`src/rtl/core_seq_ctrl_pkg.sv`:
```
// core_seq_ctrl_pkg: state encoding and op-class constants shared by the sequencer files
package core_seq_ctrl_pkg;
  typedef enum logic [2:0] {
    S_IDLE   = 3'd0,
    S_FETCH  = 3'd1,
    S_DECODE = 3'd2,
    S_EXEC   = 3'd3,
    S_MEM    = 3'd4,
    S_WB     = 3'd5,
    S_HALT   = 3'd6
  } state_t;
  localparam logic [2:0] OP_ALU    = 3'd0;
  localparam logic [2:0] OP_LOAD   = 3'd1;
  localparam logic [2:0] OP_STORE  = 3'd2;
  localparam logic [2:0] OP_BRANCH = 3'd3;
  localparam logic [2:0] OP_JUMP   = 3'd4;
  localparam logic [2:0] OP_HALT   = 3'd7;
  function automatic logic is_illegal(input logic [2:0] c);
    return c == 3'd5 || c == 3'd6;
  endfunction
endpackage

```
`src/rtl/core_seq_ctrl_if.sv`:
```
// core_seq_ctrl_if: decoder/datapath-facing signals of the core sequencer
interface core_seq_ctrl_if #(
  parameter int IMW = 4,
  parameter int CW  = 16
);
  logic           run;
  logic           step;
  logic [2:0]     op_class;
  logic           br_taken;
  logic [IMW-1:0] br_target;
  logic           mem_ack;
  logic [IMW-1:0] pc;
  logic           imem_re;
  logic           ir_load;
  logic           alu_en;
  logic           mem_req;
  logic           mem_we;
  logic           rf_we;
  logic           retired;
  logic [CW-1:0]  instr_cnt;
  logic           halted;
  logic           err;
  modport master (
    input  run, step, op_class, br_taken, br_target, mem_ack,
    output pc, imem_re, ir_load, alu_en, mem_req, mem_we, rf_we, retired, instr_cnt, halted, err
  );
  modport slave (
    output run, step, op_class, br_taken, br_target, mem_ack,
    input  pc, imem_re, ir_load, alu_en, mem_req, mem_we, rf_we, retired, instr_cnt, halted, err
  );
endinterface

```
`src/rtl/core_seq_memwait.sv`:
```
// core_seq_memwait: counts MEM cycles without ack and flags the cycle that would reach MEM_TO
module core_seq_memwait #(
  parameter int MEM_TO = 8
) (
  input  logic clk,
  input  logic start,
  input  logic clr,
  input  logic en,
  input  logic mem_ack,
  output logic timeout
);
  localparam int W = $clog2(MEM_TO + 1);
  logic [W-1:0] cnt_q, cnt_d;
  always_ff @(posedge clk or negedge start)
    if (!start) cnt_q <= '0;
    else cnt_q <= cnt_d;
  // an ack in the final allowed cycle suppresses the timeout
  always_comb begin
    cnt_d = clr ? '0 : (en && !mem_ack) ? cnt_q + 1'b1 : cnt_q;
    timeout = en && !mem_ack && cnt_q == W'(MEM_TO - 1);
  end
endmodule

```
`src/rtl/core_seq_ctrl.sv`:
```
// core_seq_ctrl: multi-cycle FETCH/DECODE/EXEC/MEM/WB sequencer owning the PC
module core_seq_ctrl
  import core_seq_ctrl_pkg::*;
#(
  parameter int IMW    = 4,
  parameter int CW     = 16,
  parameter int MEM_TO = 8
) (
  input logic           clk,
  input logic           start,
  core_seq_ctrl_if.master bus
);
  state_t         state_q, state_d;
  logic [IMW-1:0] pc_q, pc_d;
  logic [CW-1:0]  cnt_q, cnt_d;
  logic [2:0]     cls_q, cls_d;
  logic           err_q, err_d;
  logic           retire, timeout;
  core_seq_memwait #(.MEM_TO(MEM_TO)) u_memwait (
    .clk     (clk),
    .start   (start),
    .clr     (state_q != S_MEM),
    .en      (state_q == S_MEM),
    .mem_ack (bus.mem_ack),
    .timeout (timeout)
  );
  always_ff @(posedge clk or negedge start)
    if (!start) state_q <= S_IDLE;
    else state_q <= state_d;
  always_ff @(posedge clk or negedge start)
    if (!start) begin
      pc_q  <= '0;
      cnt_q <= '0;
      cls_q <= OP_ALU;
      err_q <= 1'b0;
    end else begin
      pc_q  <= pc_d;
      cnt_q <= cnt_d;
      cls_q <= cls_d;
      err_q <= err_d;
    end
  always_comb begin
    state_d = state_q;
    pc_d    = pc_q;
    cls_d   = cls_q;
    err_d   = err_q | timeout;
    retire  = 1'b0;
    case (state_q)
      S_IDLE:   state_d = (bus.run || bus.step) ? S_FETCH : S_IDLE;
      S_FETCH:  state_d = S_DECODE;
      S_DECODE: begin
        cls_d = bus.op_class;
        if (bus.op_class == OP_HALT) state_d = S_HALT;
        else if (is_illegal(bus.op_class)) begin
          err_d  = 1'b1;
          retire = 1'b1;
        end else state_d = S_EXEC;
      end
      S_EXEC:
        if (cls_q == OP_LOAD || cls_q == OP_STORE) state_d = S_MEM;
        else if (cls_q == OP_BRANCH || cls_q == OP_JUMP) begin
          retire = 1'b1;
          pc_d   = (cls_q == OP_JUMP || bus.br_taken) ? bus.br_target : pc_q + 1'b1;
        end else state_d = S_WB;
      S_MEM:
        if (bus.mem_ack) begin
          if (cls_q == OP_LOAD) state_d = S_WB;
          else retire = 1'b1;
        end else if (timeout) state_d = S_HALT;
      S_WB:     retire = 1'b1;
      default:  state_d = S_HALT;
    endcase
    // every retirement except a taken control transfer advances the PC by one
    if (retire) begin
      state_d = bus.run ? S_FETCH : S_IDLE;
      if (state_q != S_EXEC) pc_d = pc_q + 1'b1;
    end
    cnt_d = (retire && cnt_q != '1) ? cnt_q + 1'b1 : cnt_q;
  end
  always_comb begin
    bus.pc        = pc_q;
    bus.imem_re   = state_q == S_FETCH;
    bus.ir_load   = state_q == S_DECODE;
    bus.alu_en    = state_q == S_EXEC;
    bus.mem_req   = state_q == S_MEM;
    bus.mem_we    = state_q == S_MEM && cls_q == OP_STORE;
    bus.rf_we     = state_q == S_WB;
    bus.retired   = retire;
    bus.instr_cnt = cnt_q;
    bus.halted    = state_q == S_HALT;
    bus.err       = err_q;
  end
endmodule

```
`src/flat_wrapper.sv`:
```
// flat-port wrapper written by rule: the top's interface ports become plain ports
module core_seq_ctrl_flat import core_seq_ctrl_pkg::*;
#(
  parameter int IMW    = 4,
  parameter int CW     = 16,
  parameter int MEM_TO = 8
)
  (clk, start, bus_run, bus_step, bus_op_class, bus_br_taken, bus_br_target, bus_mem_ack, bus_pc, bus_imem_re, bus_ir_load, bus_alu_en, bus_mem_req, bus_mem_we, bus_rf_we, bus_retired, bus_instr_cnt, bus_halted, bus_err);
  core_seq_ctrl_if #(.IMW(IMW), .CW(CW)) bus_i ();
  input logic clk;
  input logic start;
  input wire logic [$bits(bus_i.run)-1:0] bus_run;
  input wire logic [$bits(bus_i.step)-1:0] bus_step;
  input wire logic [$bits(bus_i.op_class)-1:0] bus_op_class;
  input wire logic [$bits(bus_i.br_taken)-1:0] bus_br_taken;
  input wire logic [$bits(bus_i.br_target)-1:0] bus_br_target;
  input wire logic [$bits(bus_i.mem_ack)-1:0] bus_mem_ack;
  output wire logic [$bits(bus_i.pc)-1:0] bus_pc;
  output wire logic [$bits(bus_i.imem_re)-1:0] bus_imem_re;
  output wire logic [$bits(bus_i.ir_load)-1:0] bus_ir_load;
  output wire logic [$bits(bus_i.alu_en)-1:0] bus_alu_en;
  output wire logic [$bits(bus_i.mem_req)-1:0] bus_mem_req;
  output wire logic [$bits(bus_i.mem_we)-1:0] bus_mem_we;
  output wire logic [$bits(bus_i.rf_we)-1:0] bus_rf_we;
  output wire logic [$bits(bus_i.retired)-1:0] bus_retired;
  output wire logic [$bits(bus_i.instr_cnt)-1:0] bus_instr_cnt;
  output wire logic [$bits(bus_i.halted)-1:0] bus_halted;
  output wire logic [$bits(bus_i.err)-1:0] bus_err;
  assign bus_i.run = bus_run;
  assign bus_i.step = bus_step;
  assign bus_i.op_class = bus_op_class;
  assign bus_i.br_taken = bus_br_taken;
  assign bus_i.br_target = bus_br_target;
  assign bus_i.mem_ack = bus_mem_ack;
  assign bus_pc = bus_i.pc;
  assign bus_imem_re = bus_i.imem_re;
  assign bus_ir_load = bus_i.ir_load;
  assign bus_alu_en = bus_i.alu_en;
  assign bus_mem_req = bus_i.mem_req;
  assign bus_mem_we = bus_i.mem_we;
  assign bus_rf_we = bus_i.rf_we;
  assign bus_retired = bus_i.retired;
  assign bus_instr_cnt = bus_i.instr_cnt;
  assign bus_halted = bus_i.halted;
  assign bus_err = bus_i.err;
  core_seq_ctrl #(.IMW(IMW), .CW(CW), .MEM_TO(MEM_TO)) u_core (.clk(clk), .start(start), .bus(bus_i));
endmodule
```
`config.mk`:
```
export PLATFORM = asap7
export DESIGN_NAME = core_seq_ctrl_flat
export DESIGN_NICKNAME = d
export VERILOG_FILES = /design/src/rtl/core_seq_ctrl_pkg.sv /design/src/rtl/core_seq_ctrl_if.sv /design/src/rtl/core_seq_memwait.sv /design/src/rtl/core_seq_ctrl.sv /design/src/flat_wrapper.sv
export SDC_FILE = /design/constraint.sdc
export NUM_CORES = 1
export LEC_CHECK = 0
export ABC_CLOCK_PERIOD_IN_PS = 780
export BUFFER_PORTS_ARGS = -buffer_cell BUFx2_ASAP7_75t_R
export CAP_MARGIN = 0
export CORE_AREA = 1 1 10.5 10.7
export CORNER = TC
export DETAILED_ROUTE_END_ITERATION = 6
export DIE_AREA = 0 0 11.5 11.7
export GPL_TIMING_DRIVEN = 1
export PLACE_DENSITY = 0.5
export REMOVE_ABC_BUFFERS = 1
export SLEW_MARGIN = 40
export SYNTH_ARGS = -nofsm -noshare
export SYNTH_HDL_FRONTEND = slang
export SYNTH_HIERARCHICAL = 1
export SYNTH_MINIMUM_KEEP_SIZE = 0
export SYNTH_SLANG_ARGS = --single-unit
```
`constraint.sdc`:
```
# times in ps, capacitances in fF
create_clock -name clk -period 780 [get_ports clk]
set_clock_uncertainty 20 [all_clocks]
set_input_delay 117 -clock clk [delete_from_list [all_inputs] [get_ports clk]]
set_output_delay 117 -clock clk [all_outputs]
set_load 2 [all_outputs]
```
Word-level counts from Yosys, hierarchy flattened
Cells that the tools add are included.

Flip-flop bits (word level): 31. Input port bits: 13. Output and inout bits: 29. Logic and storage cells: 74.

$add $sub $neg: 3. Eq/ne operators: 22. Mux-type cells: 29. Bitwise gates (word level): 1. Reductions and logical operators: 13.

Operators by type and width (count): 2-to-1 mux 4 bit (8); 2-to-1 mux 3 bit (8); equality test 3 bit (second input constant) (7); case mux 3 bit (6 select lines) (1); adder 16 x 1 -> 16 bit (second input constant) (1); inequality test 16 bit (second input constant) (1); inequality test 4 x 3 -> 1 bit (second input constant) (4); equality test 3 x 2 -> 1 bit (second input constant) (4); 2-to-1 mux 1 bit (11); adder 4 x 1 -> 4 bit (second input constant) (2); equality test 3 x 1 -> 1 bit (second input constant) (2); logical OR 1 bit (5); AND reduction 5 bit (1); equality test 4 x 3 -> 1 bit (second input constant) (1); logical AND 1 bit (4); case mux 1 bit (4 select lines) (1); logical NOT 3 bit (1); inequality test 3 x 2 -> 1 bit (second input constant) (1); inequality test 3 bit (second input constant) (1); inequality test 2 x 1 -> 1 bit (second input constant) (1); nonzero test 2 bit (1); logical NOT 1 bit (1); bitwise OR 1 bit (1).

Depth between registers and ports, before layout
Gate-level depths: netlist (run 1).

Depth after elaboration: 8. Depth in mapped cells: 10. Depth with buffers taken out: 9.

Cells and area by module
Netlist (run 1), hierarchy kept.

Modules (own cells, without submodules): core_seq_ctrl (instances 1, cells each 165, area each 23.168 um^2, seq. area each 10.235 um^2); core_seq_memwait (instances 1, cells each 20, area each 2.901 um^2, seq. area each 1.516 um^2).

Least setup slack after synthesis (run 1)
No wires, ideal clock.

Kind: register -> output. Start point: reg u_core.state_q[0]. End point: out bus_retired. Arrival: 248.6 ps. Data required time: 643.0 ps. Slack: 394.4 ps. Stages on the path, launching flop included: 8. Buffers on the path: 2. Path through: DFFASRHQNx1 > INVx1 > AND3x1 > BUFx2 > OA21x2 > NOR3x1 > BUFx2 > INVx2.

Word-level cells in the longest chain between the ends: 2. Elaborated cells on any way between the ends: 5. Those cells by class: 4 x eq/ne; 1 x mux.

RTL lines: start, declared (line core_seq_ctrl.sv:13) `state_t state_q, state_d;`; start signal, assigned (line core_seq_ctrl.sv:29) `else state_q <= state_d;`; equality test 3 x 2 -> 1 bit; via bus_alu_en (line flat_wrapper.sv:21) `output wire logic [$bits(bus_i.alu_en)-1:0] bus_alu_en;`; case mux 1 bit (4 select lines) (line core_seq_ctrl.sv:48) `case (state_q)`; end, declared (line flat_wrapper.sv:25) `output wire logic [$bits(bus_i.retired)-1:0] bus_retired;`.

The timed path passes the listed nets, and every way through them passes these cells.

Worst setup path after layout (run 1)
Start point: reg u_core.state_q[1]. End point: out bus_retired.

Word-level cells in the longest chain between the ends: 2. Elaborated cells on any way between the ends: 5. Those cells by class: 4 x eq/ne; 1 x mux.

RTL lines (line): equality test 3 bit or equality test 3 x 2 -> 1 bit (tied branches) (core_seq_ctrl.sv:48); case mux 1 bit (4 select lines) * (core_seq_ctrl.sv:48).

Mark *: on every way between the ends. The rest lies on a longest branch, timed or not.

==> impl_metrics.py, run 1 <==
metrics = {
    "run_status": {
        "status": "completed",
    },
    "synthesis": {
        "synth_compound_area_share_pct": 12.36,
        "yosys.area_share.simple_pct": 22.43,
        "ys_warn_count": 34,
        "avgSynthCellArea_um2": 0.1409,
        "synth_comb_area_leader": "simple AND/OR/NAND/NOR gates",
        "postSynthCellCount": 185,
        "synth_area_um2": 26.07,
        "synth_xor_area_share_pct": 11.74,
        "synth_fa_ha_area_share_pct": 0,
        "ys_seq_area_share_pct": 45.08,
        "synth_cell_types": 30,
        "synth-seq-cells": 31,
    },
    "power": {
        "power_switching_uw": 80.77,
        "p_int_uw": 118.2,
        "totalPowerFinal_uw": 198.9,
        "swShare_pct": 40.60,
        "pwr-share-clk_pct": 16.8,
        "ir_worst_vdd_v": 0.001113,
        "p_leak_nw": 22.67,
        "seqPwrFrac_pct": 34.6,
        "power.density_nw_per_um2": 6078,
        "power_frac_comb_pct": 48.6,
    },
    "global_route": {
        "grt_use_total_pct": 4.653,
        "grt_pass1_vias": 1804,
        "grt_max_degree": 32,
        "overflow": 0,
        "grt_pass1_wl_um": 818,
    },
    "clocking": {
        "clock_sinks": 31,
        "clockBufferDepth": 2,
        "cts_tree": "done",
        "cts_made_buffers": 5,
        "htree_levels": 2,
        "cts_resized": 0,
        "cts_setup_buffers": 0,
        "holdBufCountCts": 0,
        "cts_root_buf": "BUFx2",
        "clkTransAtPathRegs_ps": 31,
        "insertion_delay_ps": 52,
    },
    "worst_setup_path": {
        "cp-start-kind": "register",
        "required_ps": 643,
        "r2r_cells": 6,
        "arrival_ps": 394,
        "worstPathMaxFanout": 20,
        "r2r_setup_slack_ps": 359,
        "crit_type": "register to primary output",
        "endpoint_kind": "primary output",
    },
    "timing": {
        "fin_tns_setup_ps": 0,
        "worst_slew_pin_slew_ps": 142.2,
        "rsz0062_at_grt": "no",
        "fmax_mhz": 1883,
        "period_minus_slack_ps": 531.1,
        "setup_violations": 0,
        "slew_headroom_pct": 55.55,
        "period_share_pct": 68.09,
        "final-max-slew-violation-count": 0,
        "hold_viol_final": 0,
    },
    "cells_and_area": {
        "fill_cells": 475,
        "multi_input_area_um2": 12.13,
        "n_antenna_cell": 0,
        "nets": 270,
        "final_cells": 328,
        "regArea_um2": 11.75,
        "syn_to_final_growth_pct": 25.56,
        "drive_gt1_share_pct": 29.46,
    },
    "floorplanning": {
        "die_y_um": 11.70,
        "die_area_um2": 134.6,
        "die_x_um": 11.50,
        "initial_core_util_pct": 29.19,
        "pin_count": 42,
        "rows": 35,
        "fp.coreArea_um2": 89.30,
    },
    "run": {
        "cap_violations": 0,
    },
    "route": {
        "wl_m2_um": 208,
        "wirelength_um": 502,
        "ant_nets": 0,
        "drtPass1Iterations": 3,
        "drtIter0Drc": 34,
        "drc": 0,
        "wire_per_inst_um": 1.530,
        "wl_m3_um": 236,
        "dr_total_vias": 1842,
        "via_per_inst": 5.616,
        "wl_m4_um": 43,
    },
    "place": {
        "place_congestion": 0.5367,
        "port-buffer-count": 41,
        "placedCellCount": 320,
        "detailed_place_hpwl_um": 384.9,
    },
    "hold_path": {
        "hold_depth": 1,
        "hp-class": "register to register",
    },
}
cells by family (layout without fill, tap and decap cells):
| kind of cell | after synthesis | after routing |
|---|---|---|
| AOI/OAI and AO/OA | 30 | 30 |
| xor gates and xnor gates | 18 | 18 |
| buffers and inverters | 42 | 86 |
| DFF | 31 | 31 |
| other | 2 | 31 |
| and+or+nand+nor | 62 | 62 |
power by group through the flow:
stage	combinational [mW]	clock [mW]	sequential, mW
after floorplan	0.0753	0	0.0679
after global placement	0.0979	0	0.0702
after detailed placement	0.0977	0	0.0699
after CTS	0.0979	0.0344	0.0688
after global routing	0.103	0.0355	0.0700
final	0.0966	0.0335	0.0688
worst max-delay path: stages, from the launching register on:
cell         delay [ps]
DFFASRHQNx1          94
INVx1                34
AND3x1               44
OA21x2               29
NOR3x1               56
INVx2                49
BUFx2                33
metal layers:
| metal | vias to the layer above | part of all wire (%) | track usage (%) |
|---|---|---|---|
| M1 | 718 | - | - |
| M2 | 1027 | 41 | 10.54 |
| M3 | 77 | 47 | 8.759 |
| M4 | 20 | 8.6 | 2.410 |
| M5 | 0 | 2.6 | 1.177 |
| M6 | 0 | 0 | 0 |
| M7 | - | 0 | 0 |
state kept, by name, summed over array words and instances (netlist names):
signal and cells:
u_core/bus.instr_cnt 16, u_core/bus.err 1, u_core/state_q 3, u_core/cls_q 3
u_core/u_memwait/cnt_q 4, u_core/bus.pc 4
synthesized netlist by cell type:
cell         count  share of area [%]
NOR3x1           2                1.2
BUFx6f           1               0.56
OA21x2           7                2.7
AND2x2           7                2.3
OR4x2            1               0.45
INVx1           35                5.9
DFFASRHQNx1     31                 45
AOI211x1         1               0.67
NOR2x1           3                1.0
OR4x1            9                3.5
OAI21x1          2               0.89
BUFx3            1               0.34
TIEHIx1          2               0.34
XNOR2x2          4                2.5
AO221x1          1               0.56
XNOR2x1         12                8.1
AND4x1           2               0.78
INVx2            2               0.45
AOI21x1          2               0.89
AND3x1          13                4.4
AO21x1          10                3.4
OR5x1            3                1.3
AO32x1           3                1.3
XOR2x2           2                1.2
NAND2x1          2               0.67
OA211x2          2               0.89
OR3x1           18                6.0
BUFx2            3               0.84
AO22x1           2                1.0
OR2x2            2               0.67
area by class of cell:
| cell class | count | share of cell area [%] |
|---|---|---|
| repair buffers | 41 | 9.131 |
| well taps | 70 | 6.236 |
| flip-flops and latches | 31 | 35.90 |
| inverters | 37 | 5.033 |
| tie cells | 31 | 4.143 |
| clock buffers | 7 | 2.272 |
| clock inverters | 1 | 0.2227 |
| multi-input cells | 110 | 37.06 |
per-stage QoR:
stage / hold WS, ps / worst slack [ps] / instance area, um2 / utilization, %
2_1_floorplan: 43.89 / 365.8 / 26.89 / -
3_3_place_gp: 47.40 / 307.7 / 31.92 / 35.74
3_5_place_dp: 47.72 / 307.3 / 31.92 / 35.74
4_1_cts: 46.55 / 247.5 / 32.73 / 36.65
5_1_grt: 48.11 / 230.8 / 32.73 / 36.65
6_report: 45.65 / 248.9 / 32.73 / 36.65
path summary, 6_finish.rpt:
check                                    startpoint                  endpoint
max reg2reg                 u_core/bus.instr_cnt[0]   u_core/bus.instr_cnt[3]
min in group asynchronous                     start   u_core/bus.instr_cnt[5]
max                               u_core/state_q[1]               bus_retired
max in group asynchronous                     start           u_core/cls_q[2]
min                        u_core/bus.instr_cnt[11]  u_core/bus.instr_cnt[11]
min reg2reg                u_core/bus.instr_cnt[11]  u_core/bus.instr_cnt[11]
placed cells by master, fill, tap and decap left out, drive strengths merged, types with 3 or more instances in the layout:
master      n
BUF        48
OR3        18
INV        38
XNOR2      16
OA21        7
AO21       10
OR5         3
NOR2        3
OR4        10
AO32        3
AND2        7
AND3       13
TIEHI      31
DFFASRHQN  31
No activity file was read; power rests on OpenSTA's default activity.
==> inputs of run 2 (changes only) <==
- ABC_AREA: unset -> 1
- ABC_CLOCK_PERIOD_IN_PS: 780 -> 490
- CORE_AREA: 1 1 10.5 10.7 -> 1 1 11.8 12
- DIE_AREA: 0 0 11.5 11.7 -> 0 0 12.8 13
- PLACE_DENSITY: 0.5 -> 0.49
- clock period: 780 -> 490 ps (I/O delays scaled with it)
==> run 2 against run 1 <==
  * Sequential power rose by 63%
  * Die area rose by 24%
  * Utilization fell by 1.8 points
  * Clock-buffer cell count rose by 1
  * Critical path depth did not move
  * Design area rose by 24%
  * Via count rose by 20%
  * Highest routed layer unchanged
==> impl_metrics.py, run 2 <==
metrics = {
    "global_route": {
        "grt_pass1_wl_um": 1013,
        "grt_pass1_vias": 2151,
        "grt_max_degree": 32,
        "grt_use_total_pct": 4.770,
        "overflow": 0,
    },
    "run_status": {
        "status": "completed",
    },
    "synthesis": {
        "synth.most_common_cell": "NAND2x1",
        "ys_seq_area_share_pct": 34.70,
        "avgSynthCellArea_um2": 0.1333,
        "async_reset_ff_share_pct": 100.0,
        "synth_cell_types": 29,
        "synth_area_um2": 33.87,
        "ys_warn_count": 34,
        "yosys.area.top_type": "DFFASRHQNx1",
        "yosysTopAreaCellShare_pct": 34.70,
        "synth_flop_cell": "DFFASRHQNx1",
        "postSynthCellCount": 254,
        "synth_common_cells": "NAND2x1 (41), NOR2x1 (33), INVx1 (32), DFFASRHQNx1 (31), OAI21x1 (26)",
        "synth-seq-cells": 31,
        "synth_area_leaders": "DFFASRHQNx1 (35%), NAND2x1 (11%), OAI21x1 (9.0%)",
    },
    "cells_and_area": {
        "final_cell_mix": "BUFx2 (41), NAND2x1 (41), NOR2x1 (33)",
        "largest_register_ffs": 16,
        "drive_gt1_share_pct": 26.99,
        "n_antenna_cell": 0,
        "final_cells": 406,
        "nets": 338,
        "syn_to_final_growth_pct": 19.42,
    },
    "worst_setup_path": {
        "worstPathMaxFanout": 7,
        "cp-start-kind": "register",
        "crit_type": "register to primary output",
        "crit_slowest_cell": "DFFASRHQNx1",
        "endpoint_kind": "primary output",
        "cp_slowest_stage_delay_ps": 99,
        "critical_path.cell_chain": "INVx1, NAND3x1, AOI21x1, NOR2x1, NAND2x1, BUFx2",
        "arrival_ps": 328,
        "required_ps": 397,
    },
    "route": {
        "wire_per_inst_um": 1.547,
        "dr_total_vias": 2217,
        "drtPass1Iterations": 2,
        "drtIter0Drc": 23,
        "via_per_inst": 5.461,
        "ant_nets": 0,
        "drc": 0,
        "wirelength_um": 628,
    },
    "power": {
        "totalPowerFinal_uw": 410.4,
        "power.density_nw_per_um2": 10150,
        "p_leak_nw": 28.58,
        "ir_worst_vdd_v": 0.003524,
    },
    "timing": {
        "slew_headroom_pct": 53.89,
        "setup_violations": 0,
        "hold_viol_final": 0,
        "fin_tns_setup_ps": 0,
        "period_minus_slack_ps": 421.7,
        "fmax_mhz": 2371,
        "final-max-slew-violation-count": 0,
        "worst_slew_pin_slew_ps": 147.6,
        "rsz0062_at_grt": "no",
        "period_share_pct": 86.07,
        "hold_ws_ps": 18.42,
    },
    "hold_path": {
        "hp-class": "input port to register",
    },
    "clocking": {
        "holdBufCountCts": 0,
        "cts_root_buf": "BUFx4",
        "insertion_delay_ps": 55,
        "cts_setup_buffers": 0,
        "cts_made_buffers": 5,
        "htree_levels": 2,
        "clock_sinks": 31,
        "cts_tree": "done",
        "cts_resized": 0,
        "clkTransAtPathRegs_ps": 23,
        "clockBufferDepth": 2,
    },
    "floorplanning": {
        "rows": 40,
        "pin_count": 42,
        "fp.coreArea_um2": 116.1,
        "die_area_um2": 166.4,
        "die_x_um": 12.80,
        "initial_core_util_pct": 29.18,
        "die_y_um": 13,
    },
    "run": {
        "cap_violations": 0,
    },
    "place": {
        "detailed_place_hpwl_um": 483.6,
        "port-buffer-count": 41,
        "place_congestion": 0.5163,
        "placedCellCount": 398,
    },
}
## run 2: cell types whose count changed after synthesis, sizes merged, moves of 8 or more
cell and change:
XOR2 +12, XNOR2 -14, AOI21 +8, OR3 -14, NAND2 +41, OR4 -10, OAI21 +24, NOR2 +35
## run 2: cell type report
class / count / area [um2]
timing repair buffer: 42 / 3.135
tie: 31 / 1.356
tap: 80 / 2.333
clock buffer: 8 / 1.123
multi-input combinational: 173 / 18.81
inverter: 41 / 1.939
fill: 593 / 75.61
sequential: 31 / 11.75
## run 2: worst paths after layout
path	start	endpoint	slack [ps]	depth (start not counted)
max	u_core/state_q[1]	bus_retired	68	6
min	bus_run	u_core/state_q[0]	18	3
max reg2reg	u_core/state_q[2]	u_core/bus.instr_cnt[5]	102	8
min reg2reg	u_core/u_memwait/cnt_q[1]	u_core/u_memwait/cnt_q[1]	45	1
max in group asynchronous	start	u_core/bus.instr_cnt[0]	397	1
min in group asynchronous	start	u_core/bus.pc[3]	23	1
## run 2: logic make-up after synthesis
group                     share of synthesized area (%)
DFF                                               34.70
and+or+nand+nor                                   32.24
other                                            0.2583
buffers and inverters                             9.514
xor gates and xnor gates                          7.576
AOI/OAI and AO/OA                                 15.71
## run 2: power by group
part | internal, mW | total (mW) | switching [mW]
clock network | 0.0439 | 0.0717 | 0.0277
logic | 0.0863 | 0.227 | 0.141
registers | 0.0821 | 0.112 | 0.0297
## run 2: critical path: cells and delay by family, from the launching register on
family          cells  cell delay [ps]
buf+inv             2               69
flops               1               99
simple gates        3               74
compound gates      1               28
## run 2: per-layer routing
layer  routed length, um  global-route usage (%)  part of all wire [%]  vias up
M5                    11                  0.9038                   1.8        0
M7                     0                       0                     0        -
M4                    44                   1.866                   7.0       15
M1                     -                       -                     -      899
M6                     0                       0                     0        0
M3                   285                   8.813                    45       79
M2                   286                   11.77                    46     1224
## run 2: metrics by stage
step	area, um2	util, %	setup WS (ps)
2_1_floorplan	33.85	-	77.66
3_3_place_gp	39.32	33.88	110.4
3_5_place_dp	39.32	33.88	106.8
4_1_cts	40.44	34.85	64.60
5_1_grt	40.44	34.85	48.24
6_report	40.44	34.85	68.26
==> inputs of run 3 (changes only) <==
- CORE_AREA: 1 1 11.8 12 -> 1 1 11.7 11.9
- DIE_AREA: 0 0 12.8 13 -> 0 0 12.7 12.9
- SYNTH_HIERARCHICAL: 1 -> unset
- SYNTH_MINIMUM_KEEP_SIZE: 0 -> unset
==> run 3 against run 2 <==
  * Hold slack improved by 1.7 ps
  * Cell count is 3.4% lower
  * Die area shrank 1.5%
  * First-iteration DRC count grew 100%
  * Sequential power barely moved
  * Worst setup slack worse by 2.3 ps
  * Design area is 1.8% lower
  * Maximum frequency shrank 0.55%
  * Clock-buffer cell count decreased by 2
  * Routed wire length fell by 0.16%
  * Utilization down 0.27 points
  * Critical path type unchanged
  * Highest routed layer unchanged
==> impl_metrics.py, run 3 <==
metrics = {
    "timing": {
        "period_share_pct": 86.54,
        "worst_slew_pin_slew_ps": 144.5,
        "fin_tns_setup_ps": 0,
        "slew_headroom_pct": 54.85,
        "fmax_mhz": 2358,
        "setup_ws_ps": 65.94,
        "hold_viol_final": 0,
        "rsz0062_at_grt": "no",
        "final-max-slew-violation-count": 0,
        "setup_violations": 0,
        "period_minus_slack_ps": 424.1,
    },
    "cells_and_area": {
        "post-route-util_pct": 34.58,
        "n_antenna_cell": 0,
        "largest_register_ffs": 16,
        "syn_to_final_growth_pct": 17.96,
        "final_cell_mix": "BUFx2 (42), OAI21x1 (32), DFFASRHQNx1 (31), TIEHIx1 (31), INVx1 (30)",
        "nets": 326,
        "fill_cells": 608,
        "final_common_cell": "BUFx2",
        "final_area_um2": 39.73,
        "drive_gt1_share_pct": 30.77,
    },
    "route": {
        "drtIter0Drc": 46,
        "top_layer_used": "M5",
        "wl_m4_um": 49,
        "dr_total_vias": 2177,
        "ant_nets": 0,
        "wl_m2_um": 262,
        "drtPass1Iterations": 2,
        "wire_per_inst_um": 1.599,
        "drc": 0,
        "wirelength_um": 627,
        "wl_m3_um": 294,
        "via_per_inst": 5.554,
    },
    "place": {
        "dp_slack_ps": 124.7,
        "post_dp_cell_area_um2": 39.15,
        "detailed_place_hpwl_um": 476.2,
        "port-buffer-count": 41,
        "place_congestion": 0.5164,
    },
    "run_status": {
        "status": "completed",
    },
    "floorplanning": {
        "die_y_um": 12.90,
        "die_area_um2": 163.8,
        "fp.coreArea_um2": 114.9,
        "rows": 40,
        "pin_count": 42,
        "initial_core_util_pct": 29.31,
        "die_x_um": 12.70,
    },
    "worst_setup_path": {
        "crit_slowest_cell": "DFFASRHQNx1",
        "endpoint_kind": "primary output",
        "cp_slowest_stage_delay_ps": 94,
        "cp-start-kind": "register",
        "arrival_ps": 331,
        "critPathLaunch": "u_core.state_q[2]",
        "crit_buf_inv": 1,
        "required_ps": 397,
        "regToRegStartpoint": "u_core.state_q[1]",
        "crit_type": "register to primary output",
        "cp_top_family": "simple AND/OR/NAND/NOR gates",
        "critical_path.cell_chain": "NAND3x1, NOR3x1, NOR2x1, NAND2x2, BUFx2",
        "worstPathMaxFanout": 12,
    },
    "clocking": {
        "cts_made_buffers": 5,
        "htree_levels": 2,
        "clockBufferDepth": 2,
        "clock_sinks": 31,
        "clkTransAtPathRegs_ps": 19,
        "holdBufCountCts": 0,
        "insertion_delay_ps": 54,
        "cts_root_buf": "BUFx4",
        "cts_resized": 0,
        "cts_setup_buffers": 0,
        "cts_tree": "done",
    },
    "power": {
        "ir_worst_vdd_v": 0.003147,
        "power_switching_uw": 202.3,
        "power_frac_comb_pct": 60.2,
        "seqPwrFrac_pct": 28.7,
        "totalPowerFinal_uw": 401.1,
        "pwr-share-clk_pct": 11.0,
        "swShare_pct": 50.43,
        "power.density_nw_per_um2": 10100,
        "p_leak_nw": 28.07,
        "p_int_uw": 198.8,
    },
    "hold_path": {
        "hp-class": "input port to asynchronous set/reset pin",
    },
    "synthesis": {
        "ys_warn_count": 1,
        "synth_common_cells": "OAI21x1 (32), DFFASRHQNx1 (31), INVx1 (30), NOR2x1 (27), NAND2x1 (15)",
        "yosysTopAreaCellShare_pct": 34.89,
        "synth_area_leaders": "DFFASRHQNx1 (35%), OAI21x1 (11%), NOR2x1 (7.0%)",
        "synth_cell_types": 28,
        "synth.most_common_cell": "OAI21x1",
        "synth_area_um2": 33.68,
        "synth-seq-cells": 31,
        "async_reset_ff_share_pct": 100.0,
        "avgSynthCellArea_um2": 0.1398,
        "synth_flop_cell": "DFFASRHQNx1",
        "postSynthCellCount": 241,
        "yosys.area.top_type": "DFFASRHQNx1",
        "ys_seq_area_share_pct": 34.89,
    },
    "global_route": {
        "grt_pass1_vias": 2151,
        "overflow": 0,
        "grt_pass1_wl_um": 1039,
        "grt_max_degree": 32,
        "grt_use_total_pct": 5.000,
    },
    "run": {
        "cap_violations": 0,
    },
}
-- run 3: routing by layer --
metal	global-route usage, %	vias to the layer above
M4	2.140	26
M6	0	0
M2	11.23	1184
M3	9.555	88
M7	0	-
M5	1.615	0
M1	-	879
-- run 3: layout make-up --
class	instances	area [um2]	share of cell area (%)
multi-input combinational	165	18.87	47.49
sequential	31	11.75	29.58
timing repair buffer	41	2.989	7.523
tap	80	2.333	5.872
inverter	38	1.852	4.661
tie	31	1.356	3.413
clock buffer	6	0.5832	1.468
-- run 3: logic make-up (layout without fill, tap and decap cells) --
group,Yosys count,after routing,share of synthesized area [%]
buffers and inverters,44,85,8.961
other,1,31,0.1299
XOR/XNOR,16,16,7.619
AO/OA/AOI/OAI,58,58,19.26
AND/OR/NAND/NOR,91,91,29.13
flip-flops,31,31,34.89
-- run 3: path summary, 6_finish.rpt --
check                                           endpoint  slack [ps]  cells past startpoint
worst max-delay path                         bus_retired          66                      5
worst min-delay path                    u_core.bus.pc[3]          20                      1
worst max register to register   u_core.bus.instr_cnt[5]         131                      8
worst min register to register  u_core.bus.instr_cnt[15]          50                      1
max in group asynchronous        u_core.bus.instr_cnt[7]         396                      1
min in group clk                       u_core.state_q[0]          22                      3
-- run 3: stage by stage --
| step | instances | hold slack [ps] |
|---|---|---|
| after CTS | 392 | 20.95 |
| after global routing | 392 | 20.10 |
| final | 392 | 20.11 |
| after floorplan | 265 | 32.34 |
| after global placement | 386 | 50.13 |
| after detailed placement | 386 | 51.01 |
-- run 3: power by group through the flow --
| stage | Clock, mW | Combinational (mW) | Sequential (mW) |
|---|---|---|---|
| after detailed placement | 0 | 0.244 | 0.117 |
| final | 0.0443 | 0.242 | 0.115 |
| after global routing | 0.0482 | 0.256 | 0.117 |
| after global placement | 0 | 0.244 | 0.117 |
| after floorplan | 0 | 0.200 | 0.115 |
| after CTS | 0.0457 | 0.245 | 0.115 |
